==> config.mk <==
export PLATFORM = asap7
export DESIGN_NAME = sort_feeder_flat
export DESIGN_NICKNAME = d
export VERILOG_FILES = /design/src/rtl/sort_feeder_if.sv /design/src/rtl/sort_feeder.sv /design/src/flat_wrapper.sv
export SDC_FILE = /design/constraint.sdc
export NUM_CORES = 1
export LEC_CHECK = 0
export BUFFER_PORTS_ARGS = -buffer_cell BUFx2_ASAP7_75t_R
export CORE_MARGIN = 0.5
export CORE_UTILIZATION = 60
export CORNER = WC
export DETAILED_ROUTE_END_ITERATION = 8
export GPL_TIMING_DRIVEN = 0
export PLACE_DENSITY_LB_ADDON = 0.08
export SLEW_MARGIN = 20
export SYNTH_ARGS = -nofsm -noshare
export SYNTH_HDL_FRONTEND = slang
export SYNTH_SLANG_ARGS = --single-unit
==> constraint.sdc <==
# times in ps, capacitances in fF
create_clock -name clk_i -period 640 [get_ports clk_i]
set_input_delay 32 -clock clk_i [delete_from_list [all_inputs] [get_ports clk_i]]
set_output_delay 32 -clock clk_i [all_outputs]
set_load 1 [all_outputs]
==> src/rtl/sort_feeder_if.sv <==
// sort_feeder_if: groups the Avalon-ST style sink and the sorter-side
// control/data signals of sort_feeder.
//
// Handshake: a word moves on a cycle where snk_valid_i and snk_ready_o are
// both high at the rising clock edge. The source holds data, SOP and EOP
// stable while valid is high. Ready does not depend on valid in the same
// cycle, because it is a registered output.
//
// state_dbg_o is a debug view of the feeder FSM state.
interface sort_feeder_if #(
    parameter int DWIDTH = 8,
    parameter int AWIDTH = 4
);
    logic [DWIDTH-1:0] snk_data_i;
    logic              snk_startofpacket_i;
    logic              snk_endofpacket_i;
    logic              snk_valid_i;
    logic              snk_ready_o;
    logic              sort_done_i;
    logic              wren_o;
    logic              sort_op_o;
    logic              clear_op_o;
    logic [AWIDTH-1:0] cntr_o;
    logic [DWIDTH-1:0] data_o;
    logic              busy_o;
    logic [2:0]        state_dbg_o;

    // Feeder side.
    modport slave (
        input  snk_data_i, snk_startofpacket_i, snk_endofpacket_i,
               snk_valid_i, sort_done_i,
        output snk_ready_o, wren_o, sort_op_o, clear_op_o, cntr_o, data_o,
               busy_o, state_dbg_o
    );

    // Packet source / sorter model side.
    modport master (
        output snk_data_i, snk_startofpacket_i, snk_endofpacket_i,
               snk_valid_i, sort_done_i,
        input  snk_ready_o, wren_o, sort_op_o, clear_op_o, cntr_o, data_o,
               busy_o, state_dbg_o
    );
endinterface

==> src/rtl/sort_feeder.sv <==
// sort_feeder: buffers one packet of up to 2**AWIDTH words, replays it into
// the sorter write port, waits for sort and drain, then clears the sorter.
// Optional macro SORT_FEEDER_OVERSIZE_DROP_EN: oversize packets are dropped
// at EOP and a sticky oversize_o flag is raised. Without it, oversize packets
// are truncated to their first 2**AWIDTH words.
module sort_feeder #(
    parameter int DWIDTH = 8,
    parameter int AWIDTH = 4
) (
    input  logic           clk_i,
    input  logic           srst_i,
    sort_feeder_if.slave   bus
`ifdef SORT_FEEDER_OVERSIZE_DROP_EN
    ,
    output logic           oversize_o
`endif
);

    localparam int DEPTH = 2 ** AWIDTH;
    localparam logic [AWIDTH:0] MAX_LEN = {1'b1, {AWIDTH{1'b0}}};
    localparam logic [AWIDTH:0] ONE     = {{AWIDTH{1'b0}}, 1'b1};

    typedef enum logic [2:0] {
        IDLE      = 3'd0,
        RECV      = 3'd1,
        FEED      = 3'd2,
        WAIT_SORT = 3'd3,
        DRAIN     = 3'd4,
        CLEAR     = 3'd5
    } state_t;

    state_t            state_q, state_d;
    logic [DWIDTH-1:0] mem_q [DEPTH];
    logic [DWIDTH-1:0] mem_d [DEPTH];
    logic [AWIDTH:0]   len_q, len_d;
    logic [AWIDTH:0]   idx_q, idx_d;     // feed index, then drain cycle count
    logic              ovf_q, ovf_d;     // current packet overflowed
    logic              sticky_q, sticky_d;
    logic              ready_q, ready_d;
    logic              sort_op_q, sort_op_d;
    logic              clear_q, clear_d;
    logic [AWIDTH-1:0] cntr_q, cntr_d;
    logic [DWIDTH-1:0] data_q, data_d;
    logic              busy_q, busy_d;

    logic              xfer;
    logic              start_feed;
    logic [DWIDTH-1:0] first_word;
    logic [AWIDTH:0]   final_len;

    assign xfer = bus.snk_valid_i & ready_q;

    // Next-state and next-output computation for the whole feeder.
    always_comb begin
        state_d    = state_q;
        mem_d      = mem_q;
        len_d      = len_q;
        idx_d      = idx_q;
        ovf_d      = ovf_q;
        sticky_d   = sticky_q;
        ready_d    = ready_q;
        sort_op_d  = sort_op_q;
        clear_d    = clear_q;
        cntr_d     = cntr_q;
        data_d     = data_q;
        start_feed = 1'b0;
        first_word = mem_q[0];
        final_len  = len_q;

        case (state_q)
            IDLE, RECV: begin
                if (xfer && bus.snk_startofpacket_i) begin
                    // SOP always (re)starts the packet at buf[0].
                    mem_d[0]   = bus.snk_data_i;
                    len_d      = ONE;
                    ovf_d      = 1'b0;
                    first_word = bus.snk_data_i;
                    final_len  = ONE;
                    if (bus.snk_endofpacket_i) start_feed = 1'b1;
                    else                       state_d    = RECV;
                end else if (xfer && state_q == RECV) begin
                    if (len_q == MAX_LEN) begin
                        ovf_d = 1'b1;
                    end else begin
                        mem_d[len_q[AWIDTH-1:0]] = bus.snk_data_i;
                        len_d = len_q + ONE;
                    end
                    first_word = mem_q[0];
                    final_len  = len_d;
                    if (bus.snk_endofpacket_i) begin
`ifdef SORT_FEEDER_OVERSIZE_DROP_EN
                        if (ovf_d) begin
                            state_d  = IDLE;
                            sticky_d = 1'b1;
                        end else begin
                            start_feed = 1'b1;
                        end
`else
                        start_feed = 1'b1;
`endif
                    end
                end
            end
            FEED: begin
                if (idx_q == len_q) begin
                    sort_op_d = 1'b0;
                    state_d   = WAIT_SORT;
                end else begin
                    data_d = mem_q[idx_q[AWIDTH-1:0]];
                    idx_d  = idx_q + ONE;
                end
            end
            WAIT_SORT: begin
                if (bus.sort_done_i) begin
                    state_d = DRAIN;
                    idx_d   = '0;
                end
            end
            DRAIN: begin
                // The sorter emits len words plus one done cycle.
                if (idx_q == len_q) begin
                    state_d = CLEAR;
                    clear_d = 1'b1;
                end else begin
                    idx_d = idx_q + ONE;
                end
            end
            CLEAR: begin
                state_d = IDLE;
                clear_d = 1'b0;
                ready_d = 1'b1;
            end
            default: state_d = IDLE;
        endcase

        if (start_feed) begin
            state_d   = FEED;
            ready_d   = 1'b0;
            sort_op_d = 1'b1;
            data_d    = first_word;
            cntr_d    = final_len[AWIDTH-1:0];
            len_d     = final_len;
            idx_d     = ONE;
        end

        busy_d = (state_d != IDLE);
    end

    // State, buffer and registered outputs; synchronous reset.
    always_ff @(posedge clk_i) begin
        if (srst_i) begin
            state_q   <= IDLE;
            mem_q     <= '{default: '0};
            len_q     <= '0;
            idx_q     <= '0;
            ovf_q     <= 1'b0;
            sticky_q  <= 1'b0;
            ready_q   <= 1'b1;
            sort_op_q <= 1'b0;
            clear_q   <= 1'b0;
            cntr_q    <= '0;
            data_q    <= '0;
            busy_q    <= 1'b0;
        end else begin
            state_q   <= state_d;
            mem_q     <= mem_d;
            len_q     <= len_d;
            idx_q     <= idx_d;
            ovf_q     <= ovf_d;
            sticky_q  <= sticky_d;
            ready_q   <= ready_d;
            sort_op_q <= sort_op_d;
            clear_q   <= clear_d;
            cntr_q    <= cntr_d;
            data_q    <= data_d;
            busy_q    <= busy_d;
        end
    end

    assign bus.snk_ready_o = ready_q;
    assign bus.sort_op_o   = sort_op_q;
    assign bus.wren_o      = sort_op_q;
    assign bus.clear_op_o  = clear_q;
    assign bus.cntr_o      = cntr_q;
    assign bus.data_o      = data_q;
    assign bus.busy_o      = busy_q;
    assign bus.state_dbg_o = state_q;

`ifdef SORT_FEEDER_OVERSIZE_DROP_EN
    assign oversize_o = sticky_q;
`else
    logic unused_sticky;
    assign unused_sticky = sticky_q;
`endif

endmodule
==> src/flat_wrapper.sv <==
// flat-port wrapper written by rule: the top's interface ports become plain ports
module sort_feeder_flat 
#(
    parameter int DWIDTH = 8,
    parameter int AWIDTH = 4
)
  (clk_i, srst_i, bus_snk_data_i, bus_snk_startofpacket_i, bus_snk_endofpacket_i, bus_snk_valid_i, bus_sort_done_i, bus_snk_ready_o, bus_wren_o, bus_sort_op_o, bus_clear_op_o, bus_cntr_o, bus_data_o, bus_busy_o, bus_state_dbg_o);
  sort_feeder_if #(.DWIDTH(DWIDTH), .AWIDTH(AWIDTH)) bus_i ();
  input  logic clk_i;
  input  logic srst_i;
  input wire logic [$bits(bus_i.snk_data_i)-1:0] bus_snk_data_i;
  input wire logic [$bits(bus_i.snk_startofpacket_i)-1:0] bus_snk_startofpacket_i;
  input wire logic [$bits(bus_i.snk_endofpacket_i)-1:0] bus_snk_endofpacket_i;
  input wire logic [$bits(bus_i.snk_valid_i)-1:0] bus_snk_valid_i;
  input wire logic [$bits(bus_i.sort_done_i)-1:0] bus_sort_done_i;
  output wire logic [$bits(bus_i.snk_ready_o)-1:0] bus_snk_ready_o;
  output wire logic [$bits(bus_i.wren_o)-1:0] bus_wren_o;
  output wire logic [$bits(bus_i.sort_op_o)-1:0] bus_sort_op_o;
  output wire logic [$bits(bus_i.clear_op_o)-1:0] bus_clear_op_o;
  output wire logic [$bits(bus_i.cntr_o)-1:0] bus_cntr_o;
  output wire logic [$bits(bus_i.data_o)-1:0] bus_data_o;
  output wire logic [$bits(bus_i.busy_o)-1:0] bus_busy_o;
  output wire logic [$bits(bus_i.state_dbg_o)-1:0] bus_state_dbg_o;
  assign bus_i.snk_data_i = bus_snk_data_i;
  assign bus_i.snk_startofpacket_i = bus_snk_startofpacket_i;
  assign bus_i.snk_endofpacket_i = bus_snk_endofpacket_i;
  assign bus_i.snk_valid_i = bus_snk_valid_i;
  assign bus_i.sort_done_i = bus_sort_done_i;
  assign bus_snk_ready_o = bus_i.snk_ready_o;
  assign bus_wren_o = bus_i.wren_o;
  assign bus_sort_op_o = bus_i.sort_op_o;
  assign bus_clear_op_o = bus_i.clear_op_o;
  assign bus_cntr_o = bus_i.cntr_o;
  assign bus_data_o = bus_i.data_o;
  assign bus_busy_o = bus_i.busy_o;
  assign bus_state_dbg_o = bus_i.state_dbg_o;
  sort_feeder #(.DWIDTH(DWIDTH), .AWIDTH(AWIDTH)) u_core (.clk_i(clk_i), .srst_i(srst_i), .bus(bus_i));
endmodule
==> results of run 1 <==
tightest hold or removal path: stages:
cell and delay [ps]:
BUFx2 19, BUFx2 29, BUFx2 49, AOI21x1 19
repair_timing:
item                                    4_1_cts  5_1_grt
endpoints found under the setup margin        0        0
hold buffers                                  8        4
setup buffers                                 0        0
hold endpoints to repair                     16       10
per-stage QoR:
stage	instance area, µm²	cells	utilization
2_1_floorplan	130	1067	-
3_3_place_gp	135	1207	0.633
3_5_place_dp	135	1207	0.633
4_1_cts	143	1247	0.670
5_1_grt	143	1251	0.671
6_report	143	1251	0.671
sequential cells by signal (all words and copies together) (netlist names):
register,cells
u_core.bus.data_o,8
u_core.bus.cntr_o,4
u_core.bus.clear_op_o,1
u_core.bus.state_dbg_o,3
u_core.len_q,5
u_core.mem_q,128
u_core.bus.sort_op_o,1
u_core.bus.busy_o,1
u_core.idx_q,5
u_core.bus.snk_ready_o,1
layout make-up:
class | count | area [µm²] | area share
plain buffers | 223 | 20.3 | 0.141
flip-flops and latches | 157 | 45.8 | 0.320
well taps | 108 | 3.15 | 0.0220
multi-input cells | 590 | 59.4 | 0.415
repair buffers | 44 | 3.21 | 0.0224
clock inverters | 5 | 0.700 | 0.00489
clock buffers | 27 | 6.46 | 0.0451
inverters | 97 | 4.27 | 0.0298
cell families (layout without fill, tap and decap cells):
kind of cell	Yosys count	count (layout)	synth area share
XOR/XNOR	6	6	0.00742
flip-flops	157	157	0.353
buffers and inverters	320	396	0.189
AO/OA/AOI/OAI	265	265	0.231
AND/OR/NAND/NOR	319	319	0.219
metal layers:
layer  vias to the layer above  global-route usage
M7                           -                   0
M6                           0                   0
M5                           3              0.0191
M4                          48              0.0356
M3                         660               0.299
M2                        5339               0.396
M1                        3610                   -
power by group through the flow:
| stage | combinational [mW] | clock (mW) | sequential (mW) |
|---|---|---|---|
| after floorplan | 0.0438 | 0 | 0.244 |
| after global placement | 0.0569 | 0 | 0.244 |
| after detailed placement | 0.0571 | 0 | 0.244 |
| after CTS | 0.0579 | 0.268 | 0.236 |
| after global routing | 0.0611 | 0.275 | 0.236 |
| final | 0.0589 | 0.268 | 0.236 |
cell usage in the layout (no fill, tap or decap), types with 6 or more instances in the layout:
cell / count
OA21x2: 28
DFFHQNx1: 157
OR2x2: 11
OR4x1: 14
BUFx3: 99
OR3x1: 31
AND2x2: 14
BUFx24: 6
OA211x2: 192
INVx1: 95
BUFx10: 17
AO32x1: 10
NAND2x1: 204
AO21x1: 24
BUFx6f: 13
BUFx2: 147
NOR2x1: 15
AND3x1: 17
BUFx12f: 8
worst min path at each step:
stage | endpoint | slack [ps] | from | depth (start not counted)
after floorplan | u_core.bus.state_dbg_o[1]$_SDFF_PP0_ | 59 | bus_sort_done_i | 2
after global placement | u_core.bus.sort_op_o$_SDFFE_PP0P_ | 86 | srst_i | 2
after detailed placement | u_core.bus.sort_op_o$_SDFFE_PP0P_ | 86 | srst_i | 2
after CTS | u_core.mem_q[37]$_SDFFE_PP0P_ | 0.7 | bus_snk_data_i[5] | 3
after global routing | u_core.bus.sort_op_o$_SDFFE_PP0P_ | 3 | srst_i | 4
final | u_core.bus.sort_op_o$_SDFFE_PP0P_ | -1 | srst_i | 4
==> flow_summary.yaml, run 1 <==
status:
  status: "complete, but fails checks"
  violations: "negative hold slack"
final_layout:
  fill_cells: 1213
  layout-drive-gt1-share: 0.487
  syn_to_final_growth_pct: 10.4
  final_net_count: 1144
  antenna_cells: 0
global_route:
  overflow: 0
  grt_max_degree: 17
  first_global_vias: 8119
  grt_pass1_wl_mm: 4.59
  track_usage: 0.154
synthesis:
  yosysTopAreaCellShare: 0.353
  synthArstFlopShare: 0
  ys_top_cells_by_area: "DFFHQNx1 (35%), OA211x2 (17%), NAND2x1 (14%), BUFx3 (6.7%), BUFx2 (5.7%)"
  synth_seq_cells: 157
  yosysTopAreaCell: "DFFHQNx1"
  synth_most_common_cell: "NAND2x1"
  yosysWarningCount: 1
  synth_seq_area_share: 0.353
  avgSynthCellArea_um2: 0.122
  netlist_area_um2: 130
  syn-instance-count: 1067
  synthDistinctLibCells: 30
  synth_fp_nets: 1081
  synthTopCellsByCount: "NAND2x1 (204), OA211x2 (192), DFFHQNx1 (157)"
  synth_ff_type: "DFFHQNx1"
setup_path:
  end_kind: "flip-flop"
  cp_common_cell: "BUFx6f"
  rr_startpoint: "u_core.bus.state_dbg_o[2]$_SDFF_PP0_"
  slowest_stage: "DFFHQNx1"
  crit_family: "simple AND/OR/NAND/NOR gates"
  path_cells: "INVx2 > OR5x1 > BUFx6f > OR4x1 > BUFx6f > BUFx12f > NAND2x1 > OA211x2 > BUFx3"
  path_buf_inv: 5
  critPathRequiredTime_ps: 747
  worstSetupPathDepth: 9
  start_kind: "flip-flop"
  worst-path-max-fanout: 10
  cp.arrival_ps: 665
  max_stage_delay_ps: 113
  critPathKind: "reg -> reg"
  endpoint: "u_core.mem_q[14]$_SDFFE_PP0P_"
  reg2reg_to: "u_core.mem_q[14]$_SDFFE_PP0P_"
  r2r_cells: 9
  crit_start: "u_core.bus.state_dbg_o[2]$_SDFF_PP0_"
  reg2reg_slack_ps: 82
power_and_ir_drop:
  power_frac_seq: 0.419
  p_leak_nw: 2380
  clkPwrFrac: 0.476
  p_switching_uw: 129
  powerDensity_nw_per_um2: 3930
  p_sw_frac: 0.228
  internal_power_uw: 432
  p_comb_frac: 0.105
  total_power_uw: 563
  irDropWorstVdd_v: 0.00189
cts:
  htreeDepth: 4
  cts-resized-gates: 0
  path_clk_slew_ps: 29
  cts_max_path_buffers: 2
  cts-root-buf: "BUFx4"
  clk_latency_ps: 129
  cts_tree: "done"
  cts_sinks: 157
  cts_inserted_buffers: 17
route:
  vias_per_cell: 7.72
  m2_length_mm: 1.22
  via_count: 9660
  wl_mm: 3.11
  drt-pass1-iter-count: 4
  avgRoutedWirePerCell_um: 2.49
  wl_m3_mm: 1.49
  ant_nets: 0
  drt_iter0_markers: 253
  m4_length_um: 370
  drcViolationCount: 0
place:
  routabilityCongestion: 0.611
  dpl.hpwl_mm: 2.17
  dp_slack_ps: 96.7
  portBuffers: 32
timing:
  tns_ps: 0
  hold_violations: 1
  rsz0062_at_grt: "no"
  whs_ps: -1.47
  fin_skew_ps: 10.1
  maxSlewHeadroom: 0.626
  slew_viol_final: 0
  worstMarginPinSlew_ps: 120
  timing.fmax_mhz: 1790
  fin_crit_ps: 558
  fin_ws_ps: 82.2
  finalCritPeriodShare: 0.872
  finalSetupViolations: 0
floorplanning:
  initial_utilization: 0.608
  die-area_um2: 246
  dieWidth_um: 15.7
  core_um2: 213
  dieHeight_um: 15.7
  ioPinCount: 34
  rows: 54
flow_run:
  drv_cap: 0
worst_hold_path:
  min_path_type: "in -> reg"
Note: power is estimated with default switching activity, not from simulation.
==> inputs of run 2 (changes only) <==
--- a/config.mk
+++ b/config.mk
@@ -7,7 +7,7 @@
 export LEC_CHECK = 0
 export BUFFER_PORTS_ARGS = -buffer_cell BUFx2_ASAP7_75t_R
 export CORE_MARGIN = 0.5
-export CORE_UTILIZATION = 60
+export CORE_UTILIZATION = 33
 export CORNER = WC
 export DETAILED_ROUTE_END_ITERATION = 8
 export GPL_TIMING_DRIVEN = 0
==> constraint.sdc (replaced) <==
# times in ps, capacitances in fF
create_clock -name clk_i -period 580 [get_ports clk_i]
set_input_delay 29 -clock clk_i [delete_from_list [all_inputs] [get_ports clk_i]]
set_output_delay 29 -clock clk_i [all_outputs]
set_load 1 [all_outputs]
==> run 2 against run 1 <==
The flow now finishes without violations. Via count decreased by 1.2%. Design area decreased by 0.34%. Utilization decreased by 30 points. Clock-buffer cell count decreased by 3.
==> flow_summary.yaml, run 2 (synthesis gave the netlist of run 1 again) <==
status:
  status: "complete, no violations"
timing:
  fin_skew_ps: 7.63
  finalSetupViolations: 0
  tns_ps: 0
  finalCritPeriodShare: 0.965
  rsz0062_at_grt: "no"
  hold_violations: 0
  maxSlewHeadroom: 0.563
  fin_crit_ps: 560
  timing.fmax_mhz: 1790
  worstMarginPinSlew_ps: 140
  slew_viol_final: 0
setup_path:
  critPathKind: "reg -> reg"
  r2r_cells: 8
  crit_start: "u_core.bus.state_dbg_o[2]$_SDFF_PP0_"
  slowest_stage: "DFFHQNx1"
  rr_startpoint: "u_core.bus.state_dbg_o[2]$_SDFF_PP0_"
  reg2reg_slack_ps: 20
  path_cells: "INVx2 > OR5x1 > OR5x1 > BUFx3 > BUFx4f > NAND2x1 > OA211x2 > BUFx2"
  cp_common_cell: "OR5x1"
  reg2reg_to: "u_core.mem_q[93]$_SDFFE_PP0P_"
  max_stage_delay_ps: 111
  endpoint: "u_core.mem_q[93]$_SDFFE_PP0P_"
  path_buf_inv: 4
  worst-path-max-fanout: 10
  cp.arrival_ps: 668
  start_kind: "flip-flop"
  worstSetupPathDepth: 8
  end_kind: "flip-flop"
  crit_family: "simple AND/OR/NAND/NOR gates"
  critPathRequiredTime_ps: 689
global_route:
  grt_pass1_wl_mm: 5.35
  overflow: 0
  first_global_vias: 8119
  track_usage: 0.107
  grt_max_degree: 17
final_layout:
  antenna_cells: 0
  final_net_count: 1145
  layout-drive-gt1-share: 0.487
  final_cell_mix: "NAND2x1 (204), OA211x2 (192), DFFHQNx1 (157)"
  largest_register_ffs: 128
  syn_to_final_growth_pct: 10.1
  top_register: "u_core.mem_q"
  fill_cells: 1991
  fin_util: 0.366
  final_common_cell: "NAND2x1"
floorplanning:
  die-area_um2: 434
  dieHeight_um: 20.8
  rows: 73
  dieWidth_um: 20.8
  ioPinCount: 34
  initial_utilization: 0.333
  core_um2: 390
place:
  routabilityCongestion: 0.588
  portBuffers: 32
  dpl.hpwl_mm: 2.70
route:
  via_count: 9542
  wl_m3_mm: 1.86
  wl_mm: 3.83
  drt_iter0_markers: 229
  ant_nets: 0
  m4_length_um: 201
  drcViolationCount: 0
  vias_per_cell: 7.40
  m2_length_mm: 1.73
  top_layer_used: "M5"
  avgRoutedWirePerCell_um: 2.97
  drt-pass1-iter-count: 4
cts:
  cts_sinks: 157
  cts-resized-gates: 0
  cts_max_path_buffers: 2
  cts_inserted_buffers: 17
  cts-hold-fix-buffers: 10
  path_clk_slew_ps: 25
  cts_tree: "done"
  post-cts-setup-buffers: 0
  clk_latency_ps: 130
  htreeDepth: 4
  cts-root-buf: "BUFx4"
flow_run:
  drv_cap: 0
power_and_ir_drop:
  irDropWorstVdd_v: 0.00135
  p_sw_frac: 0.246
  powerDensity_nw_per_um2: 4020
  power_frac_seq: 0.454
  clkPwrFrac: 0.428
  p_switching_uw: 141
  p_comb_frac: 0.117
  internal_power_uw: 430
  p_leak_nw: 2350
worst_hold_path:
  min_path_type: "in -> reg"
run 2: changes by cell type in the layout (fill, tap and decap cells not counted):
cell,change
INVx6,-2
BUFx24,-4
BUFx10,+1
INVx5,+1
CKINVDCx5p33,-1
BUFx4f,+1
INVx3,+4
run 2: worst reg2reg max path, delay by kind of cell (launching register included):
family,cells,stage delay (ps)
compound gates,1,42
simple gates,3,221
buf+inv,4,165
flops,1,111
run 2: how the worst min path moves through the flow:
stage                                        from                                    to  cells after the start
after CTS                 bus_snk_startofpacket_i            u_core.len_q[1]$_SDFF_PP0_                      5
final                                      srst_i     u_core.bus.sort_op_o$_SDFFE_PP0P_                      4
after detailed placement                   srst_i     u_core.bus.sort_op_o$_SDFFE_PP0P_                      2
after global placement                     srst_i     u_core.bus.sort_op_o$_SDFFE_PP0P_                      2
after global routing            bus_snk_data_i[4]         u_core.mem_q[52]$_SDFFE_PP0P_                      3
after floorplan                   bus_sort_done_i  u_core.bus.state_dbg_o[1]$_SDFF_PP0_                      2
run 2: per-layer routing:
metal  up-vias  track usage
M1        3611            -
M2        5477        0.270
M3         422        0.214
M4          32       0.0196
M5           0       0.0182
M6           0            0
M7           -            0
run 2: layout make-up:
class | count | area [µm²] | area share
clock buffers | 24 | 4.96 | 0.0347
inverters | 97 | 4.27 | 0.0299
repair buffers | 45 | 3.28 | 0.0230
well taps | 146 | 4.26 | 0.0298
clock inverters | 7 | 0.539 | 0.00378
multi-input cells | 590 | 59.4 | 0.416
flip-flops and latches | 157 | 45.8 | 0.321
plain buffers | 223 | 20.3 | 0.142
run 2: power groups by stage:
stage	combinational [mW]	sequential, mW	clock, mW
detailed placement	0.0660	0.270	0
CTS	0.0671	0.261	0.249
finish	0.0673	0.261	0.246
global route	0.0705	0.261	0.257
floorplan	0.0482	0.269	0
global placement	0.0661	0.270	0
run 2: per-stage QoR:
| stage | hold WS (ps) | instances | instance area, µm² | power [mW] | setup slack [ps] |
|---|---|---|---|---|---|
| 2_1_floorplan | 56.1 | 1067 | 130 | 0.317 | 86.3 |
| 3_3_place_gp | 90.9 | 1245 | 136 | 0.336 | 30.5 |
| 3_5_place_dp | 91.1 | 1245 | 136 | 0.336 | 32.6 |
| 4_1_cts | 0.192 | 1286 | 142 | 0.577 | 27.3 |
| 5_1_grt | 0.0952 | 1289 | 143 | 0.588 | 11.1 |
| 6_report | 8.29 | 1289 | 143 | 0.574 | 20.4 |
==> inputs of run 3 (changes only) <==
--- a/config.mk
+++ b/config.mk
@@ -6,9 +6,12 @@
 export NUM_CORES = 1
 export LEC_CHECK = 0
 export BUFFER_PORTS_ARGS = -buffer_cell BUFx2_ASAP7_75t_R
+export CELL_PAD_IN_SITES_DETAIL_PLACEMENT = 0
+export CELL_PAD_IN_SITES_GLOBAL_PLACEMENT = 1
 export CORE_MARGIN = 0.5
 export CORE_UTILIZATION = 33
 export CORNER = WC
+export CTS_BUF_LIST = BUFx8_ASAP7_75t_R BUFx16f_ASAP7_75t_R
 export DETAILED_ROUTE_END_ITERATION = 8
 export GPL_TIMING_DRIVEN = 0
 export PLACE_DENSITY_LB_ADDON = 0.08
==> run 3 against run 2 <==
Critical path type unchanged. Highest routed layer unchanged. Clock power increased by 31%. Die area unchanged. Final cell count fell by 0.47%. Design area up 1.2%. Non-clock buffer count down 7. Worst hold slack gained 1.1 ps. Sequential power hardly changed. Worst setup slack worse by 0.99 ps. Power up 13%. Utilization rose by 0.44 points. Largest cell class unchanged. Largest power group is now clock.
==> flow_summary.yaml, run 3 (synthesis gave the netlist of run 1 again) <==
timing:
  finalCritPeriodShare: 0.967
  tns_ps: 0
  hold_violations: 0
  rsz0062_at_grt: "no"
  timing.fmax_mhz: 1780
  finalSetupViolations: 0
  fin_skew_ps: 9.56
  worstMarginPinSlew_ps: 140
  fin_crit_ps: 561
  maxSlewHeadroom: 0.561
  slew_viol_final: 0
place:
  place_inst: 1245
  portBuffers: 32
  dpl.hpwl_mm: 2.66
  routabilityCongestion: 0.602
worst_hold_path:
  min_to: "u_core.bus.snk_ready_o$_SDFFE_PP1P_"
  worstHoldStart: "srst_i"
  min_path_type: "in -> reg"
  hold_depth: 4
floorplanning:
  dieWidth_um: 20.8
  die-area_um2: 434
  initial_utilization: 0.333
  dieHeight_um: 20.8
  ioPinCount: 34
  rows: 73
  core_um2: 390
cts:
  cts-hold-fix-buffers: 6
  post-cts-setup-buffers: 0
  cts-resized-gates: 0
  htreeDepth: 4
  cts_tree: "done"
  clk_latency_ps: 118
  cts_sinks: 157
  cts_inserted_buffers: 17
  cts_max_path_buffers: 2
  path_clk_slew_ps: 19
  cts-root-buf: "BUFx8"
power_and_ir_drop:
  irDropWorstVdd_v: 0.00228
  internal_power_uw: 498
  p_sw_frac: 0.231
  clkPwrFrac: 0.497
  total_power_uw: 651
  p_switching_uw: 150
  p_leak_nw: 2400
  power_frac_seq: 0.402
  powerDensity_nw_per_um2: 4510
  p_comb_frac: 0.101
route:
  drcViolationCount: 0
  ant_nets: 0
  drt-pass1-iter-count: 4
  drt_iter0_markers: 219
  wl_mm: 3.77
  via_count: 9442
  vias_per_cell: 7.36
  avgRoutedWirePerCell_um: 2.94
flow_run:
  drv_cap: 0
global_route:
  grt_pass1_wl_mm: 5.32
  grt_max_degree: 17
  overflow: 0
  first_global_vias: 8094
  track_usage: 0.106
setup_path:
  worst-path-max-fanout: 10
  end_kind: "flip-flop"
  r2r_cells: 9
  rr_startpoint: "u_core.bus.state_dbg_o[2]$_SDFF_PP0_"
  reg2reg_slack_ps: 19
  reg2reg_to: "u_core.mem_q[6]$_SDFFE_PP0P_"
  critPathRequiredTime_ps: 673
  cp.arrival_ps: 654
  start_kind: "flip-flop"
  critPathKind: "reg -> reg"
final_layout:
  fin_util: 0.371
  layout-drive-gt1-share: 0.484
  seq_area_um2: 45.8
  final_net_count: 1138
  multi_input_area_um2: 59.4
  antenna_cells: 0
  top_register: "u_core.mem_q"
  final_common_cell: "NAND2x1"
  final_cell_count_no_fill: 1283
  syn_to_final_growth_pct: 11.4
  fill_cells: 1988
  largest_register_ffs: 128
  final_cell_mix: "NAND2x1 (204), OA211x2 (192), DFFHQNx1 (157)"
status:
  status: "complete, no violations"
## run 3: metrics by stage
step / setup WS (ps) / area [µm²] / hold WS [ps]
final: 19.4 / 144 / 9.40
after global routing: 13.5 / 144 / 7.00
after CTS: 27.6 / 144 / 6.97
after detailed placement: 31.0 / 136 / 90.4
after global placement: 26.4 / 136 / 90.6
after floorplan: 86.3 / 130 / 56.1
## run 3: how the worst max path moves through the flow
stage	start	cells after the start	to	slack [ps]
final	u_core.bus.state_dbg_o[2]$_SDFF_PP0_	9	u_core.mem_q[6]$_SDFFE_PP0P_	19
after detailed placement	u_core.bus.state_dbg_o[2]$_SDFF_PP0_	9	u_core.mem_q[6]$_SDFFE_PP0P_	31
after global placement	u_core.bus.state_dbg_o[2]$_SDFF_PP0_	9	u_core.mem_q[101]$_SDFFE_PP0P_	26
after CTS	u_core.bus.state_dbg_o[2]$_SDFF_PP0_	9	u_core.mem_q[6]$_SDFFE_PP0P_	28
after floorplan	u_core.bus.state_dbg_o[2]$_SDFF_PP0_	9	u_core.mem_q[72]$_SDFFE_PP0P_	86
after global routing	u_core.bus.state_dbg_o[2]$_SDFF_PP0_	9	u_core.mem_q[6]$_SDFFE_PP0P_	14
## run 3: critical path, cell delays in order, from the launching register on
cell,delay [ps]
DFFHQNx1,111
INVx2,42
OR5x1,98
BUFx6f,46
OR4x1,78
BUFx6f,45
BUFx12f,32
NAND2x1,14
OA211x2,41
BUFx3,24
## run 3: area by class of cell
type	instances	area share
multi-input cells	590	0.411
flip-flops and latches	157	0.317
plain buffers	223	0.140
clock buffers	24	0.0503
inverters	97	0.0296
well taps	146	0.0295
repair buffers	38	0.0192
clock inverters	8	0.00313
## run 3: power groups by stage
stage               clock [mW]  combinational, mW  sequential [mW]
CTS                      0.328             0.0662            0.262
global placement             0             0.0657            0.270
floorplan                    0             0.0482            0.269
global route             0.336             0.0691            0.262
finish                   0.323             0.0659            0.262
detailed placement           0             0.0654            0.270
## run 3: routing by layer
metal | wire, µm | share of wire | global-route usage | vias up
M1 | - | - | - | 3598
M2 | 1750 | 0.46 | 0.272 | 5377
M3 | 1760 | 0.47 | 0.202 | 410
M4 | 197 | 0.052 | 0.0210 | 57
M5 | 54 | 0.014 | 0.0215 | 0
M6 | 0 | 0 | 0 | 0
M7 | 0 | 0 | 0 | -
